==> config.mk <==
export PLATFORM = asap7
export DESIGN_NAME = enet_rgmii_rx_speed_adapter_flat
export DESIGN_NICKNAME = d
export VERILOG_FILES = /design/src/rtl/enet_rgmii_rx_speed_adapter_if.sv /design/src/rtl/enet_rgmii_rx_speed_adapter.sv /design/src/flat_wrapper.sv
export SDC_FILE = /design/constraint.sdc
export NUM_CORES = 1
export LEC_CHECK = 0
export BUFFER_PORTS_ARGS = -buffer_cell BUFx3_ASAP7_75t_R
export CAP_MARGIN = 5
export CORE_ASPECT_RATIO = 1.1
export CORE_MARGIN = 2
export CORE_UTILIZATION = 50
export CORNER = BC
export CTS_CLUSTER_DIAMETER = 30
export DETAILED_ROUTE_END_ITERATION = 8
export HOLD_SLACK_MARGIN = 8.0
export PLACE_DENSITY = 0.7
export SYNTH_ARGS = -nofsm -noshare
export SYNTH_HDL_FRONTEND = slang
export SYNTH_SLANG_ARGS = --single-unit
==> constraint.sdc <==
# times in ps, capacitances in fF
create_clock -name clk -period 360 [get_ports clk]
set_input_delay 108 -clock clk [delete_from_list [all_inputs] [get_ports clk]]
set_output_delay 108 -clock clk [all_outputs]
set_load 0.5 [all_outputs]
==> src/rtl/enet_rgmii_rx_speed_adapter_if.sv <==
// Bundle of the RGMII receive-side signals around enet_rgmii_rx_speed_adapter.
//
// Signals:
//   ddr_rxd_r / ddr_rxd_f   nibbles captured on the rising / falling edge of the RX clock
//   ddr_ctl_r / ddr_ctl_f   RX_CTL captured on the rising (RX_DV) / falling (DV^ER) edge
//   rx_vld, rx_data, rx_er  framed byte stream towards the MAC
//   rx_sof, rx_eof          frame delimiters, qualified by rx_vld
//   odd_nibble_err          single-cycle pulse: a 10/100 frame ended on a half byte
//   link_up/speed/fdx       decoded link status
//
// Modports:
//   master  the adapter: consumes the DDR samples and drives the byte stream and link status
//   slave   the environment: drives the DDR samples and observes the adapter outputs
interface enet_rgmii_rx_speed_adapter_if;
   logic [3:0] ddr_rxd_r;
   logic [3:0] ddr_rxd_f;
   logic       ddr_ctl_r;
   logic       ddr_ctl_f;
   logic       rx_vld;
   logic [7:0] rx_data;
   logic       rx_er;
   logic       rx_sof;
   logic       rx_eof;
   logic       odd_nibble_err;
   logic       link_up;
   logic [1:0] link_speed;
   logic       link_fdx;

   modport master (
      input  ddr_rxd_r,
      input  ddr_rxd_f,
      input  ddr_ctl_r,
      input  ddr_ctl_f,
      output rx_vld,
      output rx_data,
      output rx_er,
      output rx_sof,
      output rx_eof,
      output odd_nibble_err,
      output link_up,
      output link_speed,
      output link_fdx
   );

   modport slave (
      output ddr_rxd_r,
      output ddr_rxd_f,
      output ddr_ctl_r,
      output ddr_ctl_f,
      input  rx_vld,
      input  rx_data,
      input  rx_er,
      input  rx_sof,
      input  rx_eof,
      input  odd_nibble_err,
      input  link_up,
      input  link_speed,
      input  link_fdx
   );
endinterface

==> src/rtl/enet_rgmii_rx_speed_adapter.sv <==
// Speed-adaptive RGMII receive datapath. Turns per-edge RGMII samples into a framed byte
// stream: DDR bytes at 1000 Mb/s, paired SDR nibbles (low nibble first) at 10/100 Mb/s.
// Link status comes from RGMII in-band status (IBS_EN=1) or from fixed parameters.
//
// Ports:
//   clk    RGMII receive clock (only clock)
//   rst_n  asynchronous active-low reset
//   bus    enet_rgmii_rx_speed_adapter_if.master: DDR samples in; rx_* byte stream,
//          odd_nibble_err and link_* status out. All outputs are registered.
module enet_rgmii_rx_speed_adapter #(
   parameter bit          IBS_EN          = 1'b1,
   parameter logic [1:0]  FIXED_SPEED     = 2'b10,
   parameter int unsigned LINK_STABLE_CYC = 4
) (
   input  logic                           clk,
   input  logic                           rst_n,
   enet_rgmii_rx_speed_adapter_if.master  bus
);

   localparam logic [1:0] Speed1000 = 2'b10;
   localparam logic [1:0] SpeedRsvd = 2'b11;

   typedef enum logic [1:0] {StIdle, StGig, StNibHi, StNibLo} state_e;

   logic dv;
   logic er;
   assign dv = bus.ddr_ctl_r;
   assign er = bus.ddr_ctl_r ^ bus.ddr_ctl_f;

   // ---------------------------------------------------------------------------------------
   // Link status
   // ---------------------------------------------------------------------------------------
   logic       link_up_q;
   logic [1:0] link_speed_q;
   logic       link_fdx_q;

   if (IBS_EN) begin : g_ibs
      localparam logic [7:0] StableCyc = 8'(LINK_STABLE_CYC);

      logic [3:0] cand_q, cand_d;
      logic [7:0] cnt_q, cnt_d;
      logic       take;

      always_comb begin
         cand_d = cand_q;
         cnt_d  = cnt_q;
         take   = 1'b0;
         // Only samples with both control bits low are status; dv=1 samples leave the
         // debouncer untouched so the link outputs cannot move inside a frame.
         if (!bus.ddr_ctl_r) begin
            if (bus.ddr_ctl_f) begin
               cnt_d = '0;  // carrier extend / false carrier
            end else if (bus.ddr_rxd_r[2:1] == SpeedRsvd) begin
               cnt_d = '0;
            end else begin
               if (cnt_q != '0 && bus.ddr_rxd_r == cand_q) begin
                  if (cnt_q < StableCyc) cnt_d = cnt_q + 8'd1;
               end else begin
                  cand_d = bus.ddr_rxd_r;
                  cnt_d  = 8'd1;
               end
               // Re-taking an already committed candidate rewrites identical values.
               take = (cnt_d == StableCyc);
            end
         end
      end

      always_ff @(posedge clk or negedge rst_n) begin
         if (!rst_n) begin
            cand_q       <= '0;
            cnt_q        <= '0;
            link_up_q    <= 1'b0;
            link_speed_q <= FIXED_SPEED;
            link_fdx_q   <= 1'b0;
         end else begin
            cand_q <= cand_d;
            cnt_q  <= cnt_d;
            if (take) begin
               link_up_q    <= cand_d[0];
               link_speed_q <= cand_d[2:1];
               link_fdx_q   <= cand_d[3];
            end
         end
      end
   end else begin : g_fixed
      always_ff @(posedge clk or negedge rst_n) begin
         if (!rst_n) begin
            link_up_q    <= 1'b0;
            link_speed_q <= FIXED_SPEED;
            link_fdx_q   <= 1'b0;
         end else begin
            link_up_q    <= 1'b1;
            link_speed_q <= FIXED_SPEED;
            link_fdx_q   <= 1'b1;
         end
      end
   end

   // ---------------------------------------------------------------------------------------
   // Byte assembly. The active state (StGig vs StNib*) holds the frame speed chosen from
   // link_speed_q on leaving StIdle, so later link changes cannot affect a running frame.
   // ---------------------------------------------------------------------------------------
   state_e     state_q, state_d;
   logic [3:0] lo_nib_q, lo_nib_d;
   logic       lo_er_q, lo_er_d;
   logic       first_q, first_d;

   logic       byte_vld;
   logic [7:0] byte_data;
   logic       byte_er;
   logic       byte_first;
   logic       frame_end;
   logic       odd_err;

   always_comb begin
      state_d    = state_q;
      lo_nib_d   = lo_nib_q;
      lo_er_d    = lo_er_q;
      first_d    = first_q;
      byte_vld   = 1'b0;
      byte_data  = {bus.ddr_rxd_f, bus.ddr_rxd_r};
      byte_er    = er;
      byte_first = first_q;
      frame_end  = 1'b0;
      odd_err    = 1'b0;
      unique case (state_q)
         StIdle: begin
            if (dv) begin
               if (link_speed_q == Speed1000) begin
                  byte_vld   = 1'b1;
                  byte_first = 1'b1;
                  first_d    = 1'b0;
                  state_d    = StGig;
               end else begin
                  lo_nib_d = bus.ddr_rxd_r;
                  lo_er_d  = er;
                  first_d  = 1'b1;
                  state_d  = StNibHi;
               end
            end
         end
         StGig: begin
            if (dv) begin
               byte_vld = 1'b1;
            end else begin
               frame_end = 1'b1;
               state_d   = StIdle;
            end
         end
         StNibHi: begin
            if (dv) begin
               byte_vld  = 1'b1;
               byte_data = {bus.ddr_rxd_r, lo_nib_q};
               byte_er   = lo_er_q | er;
               first_d   = 1'b0;
               state_d   = StNibLo;
            end else begin
               odd_err   = 1'b1;  // half byte is dropped
               frame_end = 1'b1;
               state_d   = StIdle;
            end
         end
         StNibLo: begin
            if (dv) begin
               lo_nib_d = bus.ddr_rxd_r;
               lo_er_d  = er;
               state_d  = StNibHi;
            end else begin
               frame_end = 1'b1;
               state_d   = StIdle;
            end
         end
         default: state_d = StIdle;
      endcase
   end

   // ---------------------------------------------------------------------------------------
   // Output staging. One byte is held back so that rx_eof can be attached to it when the
   // frame ends. In 10/100 mode the last byte therefore follows its predecessor by a single
   // cycle: it is released by the dv=0 sample, not by a further byte.
   // ---------------------------------------------------------------------------------------
   logic       hold_vld_q, hold_vld_d;
   logic [7:0] hold_data_q, hold_data_d;
   logic       hold_er_q, hold_er_d;
   logic       hold_first_q, hold_first_d;

   logic       rx_vld_q, rx_vld_d;
   logic [7:0] rx_data_q, rx_data_d;
   logic       rx_er_q, rx_er_d;
   logic       rx_sof_q, rx_sof_d;
   logic       rx_eof_q, rx_eof_d;
   logic       odd_q;

   always_comb begin
      hold_vld_d   = hold_vld_q;
      hold_data_d  = hold_data_q;
      hold_er_d    = hold_er_q;
      hold_first_d = hold_first_q;
      rx_vld_d     = 1'b0;
      rx_data_d    = rx_data_q;
      rx_er_d      = 1'b0;
      rx_sof_d     = 1'b0;
      rx_eof_d     = 1'b0;
      if (frame_end) begin
         if (hold_vld_q) begin
            rx_vld_d  = 1'b1;
            rx_data_d = hold_data_q;
            rx_er_d   = hold_er_q;
            rx_sof_d  = hold_first_q;
            rx_eof_d  = 1'b1;
         end
         hold_vld_d = 1'b0;
      end else if (byte_vld) begin
         if (hold_vld_q) begin
            rx_vld_d  = 1'b1;
            rx_data_d = hold_data_q;
            rx_er_d   = hold_er_q;
            rx_sof_d  = hold_first_q;
         end
         hold_vld_d   = 1'b1;
         hold_data_d  = byte_data;
         hold_er_d    = byte_er;
         hold_first_d = byte_first;
      end
   end

   always_ff @(posedge clk or negedge rst_n) begin
      if (!rst_n) begin
         state_q      <= StIdle;
         lo_nib_q     <= '0;
         lo_er_q      <= 1'b0;
         first_q      <= 1'b0;
         hold_vld_q   <= 1'b0;
         hold_data_q  <= '0;
         hold_er_q    <= 1'b0;
         hold_first_q <= 1'b0;
         rx_vld_q     <= 1'b0;
         rx_data_q    <= '0;
         rx_er_q      <= 1'b0;
         rx_sof_q     <= 1'b0;
         rx_eof_q     <= 1'b0;
         odd_q        <= 1'b0;
      end else begin
         state_q      <= state_d;
         lo_nib_q     <= lo_nib_d;
         lo_er_q      <= lo_er_d;
         first_q      <= first_d;
         hold_vld_q   <= hold_vld_d;
         hold_data_q  <= hold_data_d;
         hold_er_q    <= hold_er_d;
         hold_first_q <= hold_first_d;
         rx_vld_q     <= rx_vld_d;
         rx_data_q    <= rx_data_d;
         rx_er_q      <= rx_er_d;
         rx_sof_q     <= rx_sof_d;
         rx_eof_q     <= rx_eof_d;
         odd_q        <= odd_err;
      end
   end

   assign bus.rx_vld         = rx_vld_q;
   assign bus.rx_data        = rx_data_q;
   assign bus.rx_er          = rx_er_q;
   assign bus.rx_sof         = rx_sof_q;
   assign bus.rx_eof         = rx_eof_q;
   assign bus.odd_nibble_err = odd_q;
   assign bus.link_up        = link_up_q;
   assign bus.link_speed     = link_speed_q;
   assign bus.link_fdx       = link_fdx_q;

endmodule
==> src/flat_wrapper.sv <==
// flat-port wrapper written by rule: the top's interface ports become plain ports
module enet_rgmii_rx_speed_adapter_flat 
#(
   parameter bit          IBS_EN          = 1'b1,
   parameter logic [1:0]  FIXED_SPEED     = 2'b10,
   parameter int unsigned LINK_STABLE_CYC = 4
)
  (clk, rst_n, bus_ddr_rxd_r, bus_ddr_rxd_f, bus_ddr_ctl_r, bus_ddr_ctl_f, bus_rx_vld, bus_rx_data, bus_rx_er, bus_rx_sof, bus_rx_eof, bus_odd_nibble_err, bus_link_up, bus_link_speed, bus_link_fdx);
  enet_rgmii_rx_speed_adapter_if bus_i ();
  input  logic clk;
  input  logic rst_n;
  input wire logic [$bits(bus_i.ddr_rxd_r)-1:0] bus_ddr_rxd_r;
  input wire logic [$bits(bus_i.ddr_rxd_f)-1:0] bus_ddr_rxd_f;
  input wire logic [$bits(bus_i.ddr_ctl_r)-1:0] bus_ddr_ctl_r;
  input wire logic [$bits(bus_i.ddr_ctl_f)-1:0] bus_ddr_ctl_f;
  output wire logic [$bits(bus_i.rx_vld)-1:0] bus_rx_vld;
  output wire logic [$bits(bus_i.rx_data)-1:0] bus_rx_data;
  output wire logic [$bits(bus_i.rx_er)-1:0] bus_rx_er;
  output wire logic [$bits(bus_i.rx_sof)-1:0] bus_rx_sof;
  output wire logic [$bits(bus_i.rx_eof)-1:0] bus_rx_eof;
  output wire logic [$bits(bus_i.odd_nibble_err)-1:0] bus_odd_nibble_err;
  output wire logic [$bits(bus_i.link_up)-1:0] bus_link_up;
  output wire logic [$bits(bus_i.link_speed)-1:0] bus_link_speed;
  output wire logic [$bits(bus_i.link_fdx)-1:0] bus_link_fdx;
  assign bus_i.ddr_rxd_r = bus_ddr_rxd_r;
  assign bus_i.ddr_rxd_f = bus_ddr_rxd_f;
  assign bus_i.ddr_ctl_r = bus_ddr_ctl_r;
  assign bus_i.ddr_ctl_f = bus_ddr_ctl_f;
  assign bus_rx_vld = bus_i.rx_vld;
  assign bus_rx_data = bus_i.rx_data;
  assign bus_rx_er = bus_i.rx_er;
  assign bus_rx_sof = bus_i.rx_sof;
  assign bus_rx_eof = bus_i.rx_eof;
  assign bus_odd_nibble_err = bus_i.odd_nibble_err;
  assign bus_link_up = bus_i.link_up;
  assign bus_link_speed = bus_i.link_speed;
  assign bus_link_fdx = bus_i.link_fdx;
  enet_rgmii_rx_speed_adapter #(.IBS_EN(IBS_EN), .FIXED_SPEED(FIXED_SPEED), .LINK_STABLE_CYC(LINK_STABLE_CYC)) u_core (.clk(clk), .rst_n(rst_n), .bus(bus_i));
endmodule
==> summary.log <==
[run_status] result of the run finished, final reports clean
[sta] actual transition at the worst max-transition pin 106 ps
[sta] final hold viol count 0
[clocking] quantity of gates resized following cts 0
[sta] final cycle utilization of the critical path 0.673
[sta] maximum frequency from static timing analysis 4.13 GHz
[grt] maximum number of pins on one net before global-route repair 49
[grt] vias in the first global route 2,158
[detailed_routing] routed length per placed instance 1.51 um
[floorplan] die area 155 um2
[sta] final setup margin 118 ps
[yosys] Cells after Synth 231
[grt] GR M4 Demand/Resource 0.0189
[clocking] CTS clock-pin slew for the worst setup and hold paths 30 ps
[clocking] CTS Buffer Depth 2
[clocking] root cell of the clock tree BUFx2
[clocking] TritonCTS clock tree done
[sta] clock period minus worst slack 242 ps
[yosys] number of unique standard cell types used by synthesis 32
[sta] number of failing setup endpoints in the final timing report 0
[setup_path] critical path capture point type register
[setup_path] sort of element at the start of the critical path input port
[layout] Util after Layout 0.603
[clocking] depth of the CTS H-tree 2
[clocking] clock latency at the later pin of the worst-skew pair 40 ps
[layout] fraction of layout instances using a drive strength above 1 0.271
[floorplan] I/O pin count 29
[floorplan] placeable core area 69.1 um2
[detailed_routing] DR iter-0 viols 35
[grt] GRT Util Overall 0.0466
[yosys] #FFs+latches synth 48
[grt] fraction of M3 tracks used by global routing 0.0933
[layout] number of filler cells placed in the layout 378
[layout] number of nets in the layout 314
[detailed_routing] Pre-Repair DR Iteration Count 2
[floorplan] total number of placement rows 32
[grt] overall overflow remaining after global route 0
[placed_design] minimum setup slack after placement 77.1 ps
[layout] growth of design area from synthesis to finish 16.9%
[floorplan] Vert. Die Dim 12.9 um
[floorplan] floorplan die width 12.1 um
[hold_path] Min-Delay Path Depth 1
[placed_design] GPL Wtd Cong 0.527
[detailed_routing] final routed DRC violation total 0
[power_and_ir_drop] maximum resistive drop on vdd 2880 uV
[setup_path] biggest fanout along the worst timing path 17
[yosys] average footprint of a synthesized cell 0.154 um2
[placed_design] HPWL Detailed 437 um
[placed_design] I/O Buffers 28
[power_and_ir_drop] static leakage power 0.0191 uW
[clocking] cts bufs inserted 5
[grt] routing usage on M2 0.0986
[sta] RSZ-0062 raised after global routing false
[grt] wire length of the first global-routing pass 985 um
[job] number of violations of the max-capacitance limit 0
[detailed_routing] number of antenna-violating nets in the routed design 0
[grt] most heavily used metal layer in global routing M2
[floorplan] starting utilization of the core area 0.516
[detailed_routing] via/cell ratio 5.90
[yosys] synth warn 1
[hold_path] worst hold-check path type reg -> reg
[setup_path] CP required 387 ps
[yosys] post-synthesis instance area 35.6 um2
[layout] Diodes inserted 0
[power_and_ir_drop] power density of the placed cells 12,200 nW/um2
[clocking] number of buffers inserted to repair setup after CTS 0
[sta] count of pins over their slew limit 0
[setup_path] kind of critical path in -> reg
[power_and_ir_drop] sum of internal, switching and leakage power 510 uW
[setup_path] Critical Path AT 270 ps
[clocking] number of buffers added to fix hold violations after cts 0
[sta] Slew HR 0.670
[sta] Clock Skew 3.71 ps
[detailed_routing] total number of vias 2,165
[sta] setup_tns 0 ps
[yosys] sequential element share of the synthesized area 0.510
[clocking] # clock sinks 48
[detailed_routing] drt total wl 553 um
[setup_path] r2r worst-path depth 7
-- cell usage after synthesis --
cell type | instances | share of area
AO32x1 | 5 | 0.016
NAND3x1 | 1 | 0.0045
XOR2x2 | 4 | 0.018
XNOR2x2 | 4 | 0.018
AND4x2 | 1 | 0.0033
AND5x1 | 1 | 0.0033
BUFx6f | 4 | 0.016
AND2x2 | 2 | 0.0049
OA211x2 | 9 | 0.029
DFFASRHQNx1 | 48 | 0.51
AO22x1 | 2 | 0.0074
OA21x2 | 17 | 0.049
AO211x2 | 1 | 0.0065
OR4x1 | 1 | 0.0029
AOI21x1 | 13 | 0.043
AO21x2 | 2 | 0.0057
AND5x2 | 1 | 0.0082
NOR2x1 | 11 | 0.027
NAND2x1 | 27 | 0.066
INVx1 | 32 | 0.039
AO21x1 | 14 | 0.034
OR3x1 | 3 | 0.0074
BUFx4f | 1 | 0.0033
INVx2 | 1 | 0.0016
BUFx3 | 2 | 0.0049
OR2x2 | 3 | 0.0074
AOI211x1 | 5 | 0.025
AND3x1 | 7 | 0.017
AND4x1 | 2 | 0.0057
OAI21x1 | 1 | 0.0033
TIEHIx1 | 1 | 0.0012
BUFx2 | 5 | 0.010
-- placed cells by master, fill, tap and decap left out, types with 2 or more instances in the layout --
cell / count
DFFASRHQNx1: 48
TIEHIx1: 48
INVx1: 32
BUFx3: 29
NAND2x1: 27
OA21x2: 17
AO21x1: 14
AOI21x1: 13
NOR2x1: 11
OA211x2: 9
AND3x1: 7
AOI211x1: 5
AO32x1: 5
BUFx2: 5
XOR2x2: 4
XNOR2x2: 4
OR2x2: 3
OR3x1: 3
AO21x2: 2
AND4x1: 2
AO22x1: 2
AND2x2: 2
BUFx8: 2
-- cell type report --
class / instances / area, um2 / share of cell area
tie cells: 48 / 2.10 / 0.0504
multi-input cells: 137 / 14.7 / 0.353
well taps: 64 / 1.87 / 0.0448
flip-flops and latches: 48 / 18.2 / 0.437
clock inverters: 1 / 0.0729 / 0.00175
repair buffers: 29 / 2.54 / 0.0609
inverters: 33 / 1.46 / 0.0350
clock buffers: 7 / 0.714 / 0.0172
-- worst max-delay path: stages --
cell,delay (ps)
BUFx3,20
INVx1,16
OR3x1,23
BUFx3,22
AO21x2,26
INVx2,25
OA21x2,23
-- path summary, 6_finish.rpt --
kind                                              startpoint                                   end  slack (ps)
hold reg to reg            u_core.hold_data_q[6]$_DFFE_PN0P_     u_core.hold_data_q[6]$_DFFE_PN0P_          41
setup / recovery                               bus_ddr_ctl_r     u_core.bus.rx_data[3]$_DFFE_PN0P_         118
setup reg to reg               u_core.state_q[0]$_DFFE_PN0P_     u_core.bus.rx_data[3]$_DFFE_PN0P_         120
hold / removal             u_core.hold_data_q[6]$_DFFE_PN0P_     u_core.hold_data_q[6]$_DFFE_PN0P_          41
min in group asynchronous                              rst_n            u_core.first_q$_DFFE_PN0P_          79
max in group asynchronous                              rst_n  u_core.bus.link_speed[1]$_DFFE_PN1P_         234
-- power breakdown --
group / switching (uW) / total, uW / internal [uW] / leakage (uW)
clock: 62.1 / 108 / 45.6 / 0.000571
combinational: 68.4 / 154 / 85.2 / 0.0130
sequential: 29.4 / 249 / 219 / 0.00553
total: 160 / 510 / 350 / 0.0191
-- per-layer routing --
metal	part of all wire	wire length [um]
M4	0.090	50
M6	0	0
M5	0.043	24
M3	0.48	267
M2	0.38	210
M7	0	0
-- logic make-up after synthesis --
| logic type | Yosys count | synth area share |
|---|---|---|
| flip-flops | 48 | 0.510 |
| other | 1 | 0.00123 |
| AND/OR/NAND/NOR | 60 | 0.158 |
| buffers and inverters | 45 | 0.0757 |
| XOR/XNOR | 8 | 0.0360 |
| AO/OA/AOI/OAI | 69 | 0.219 |
-- flip-flops by register name, indices dropped and copies added, names as in the netlist, 2 cells and up --
register	cells
u_core.bus.link_speed	2
u_core.bus.rx_data	8
u_core.g_ibs.cand_q	4
u_core.g_ibs.cnt_q	8
u_core.hold_data_q	8
u_core.lo_nib_q	4
u_core.state_q	2
-- through the flow --
| step | hold WS (ps) | std cells | instance area (um2) |
|---|---|---|---|
| after floorplan | 39.4 | 278 | 37.7 |
| after global placement | 40.7 | 359 | 40.9 |
| after detailed placement | 40.9 | 359 | 40.9 |
| after CTS | 41.1 | 367 | 41.7 |
| after global routing | 42.8 | 367 | 41.7 |
| final | 41.3 | 367 | 41.7 |
(Power assumes the default switching activity.)
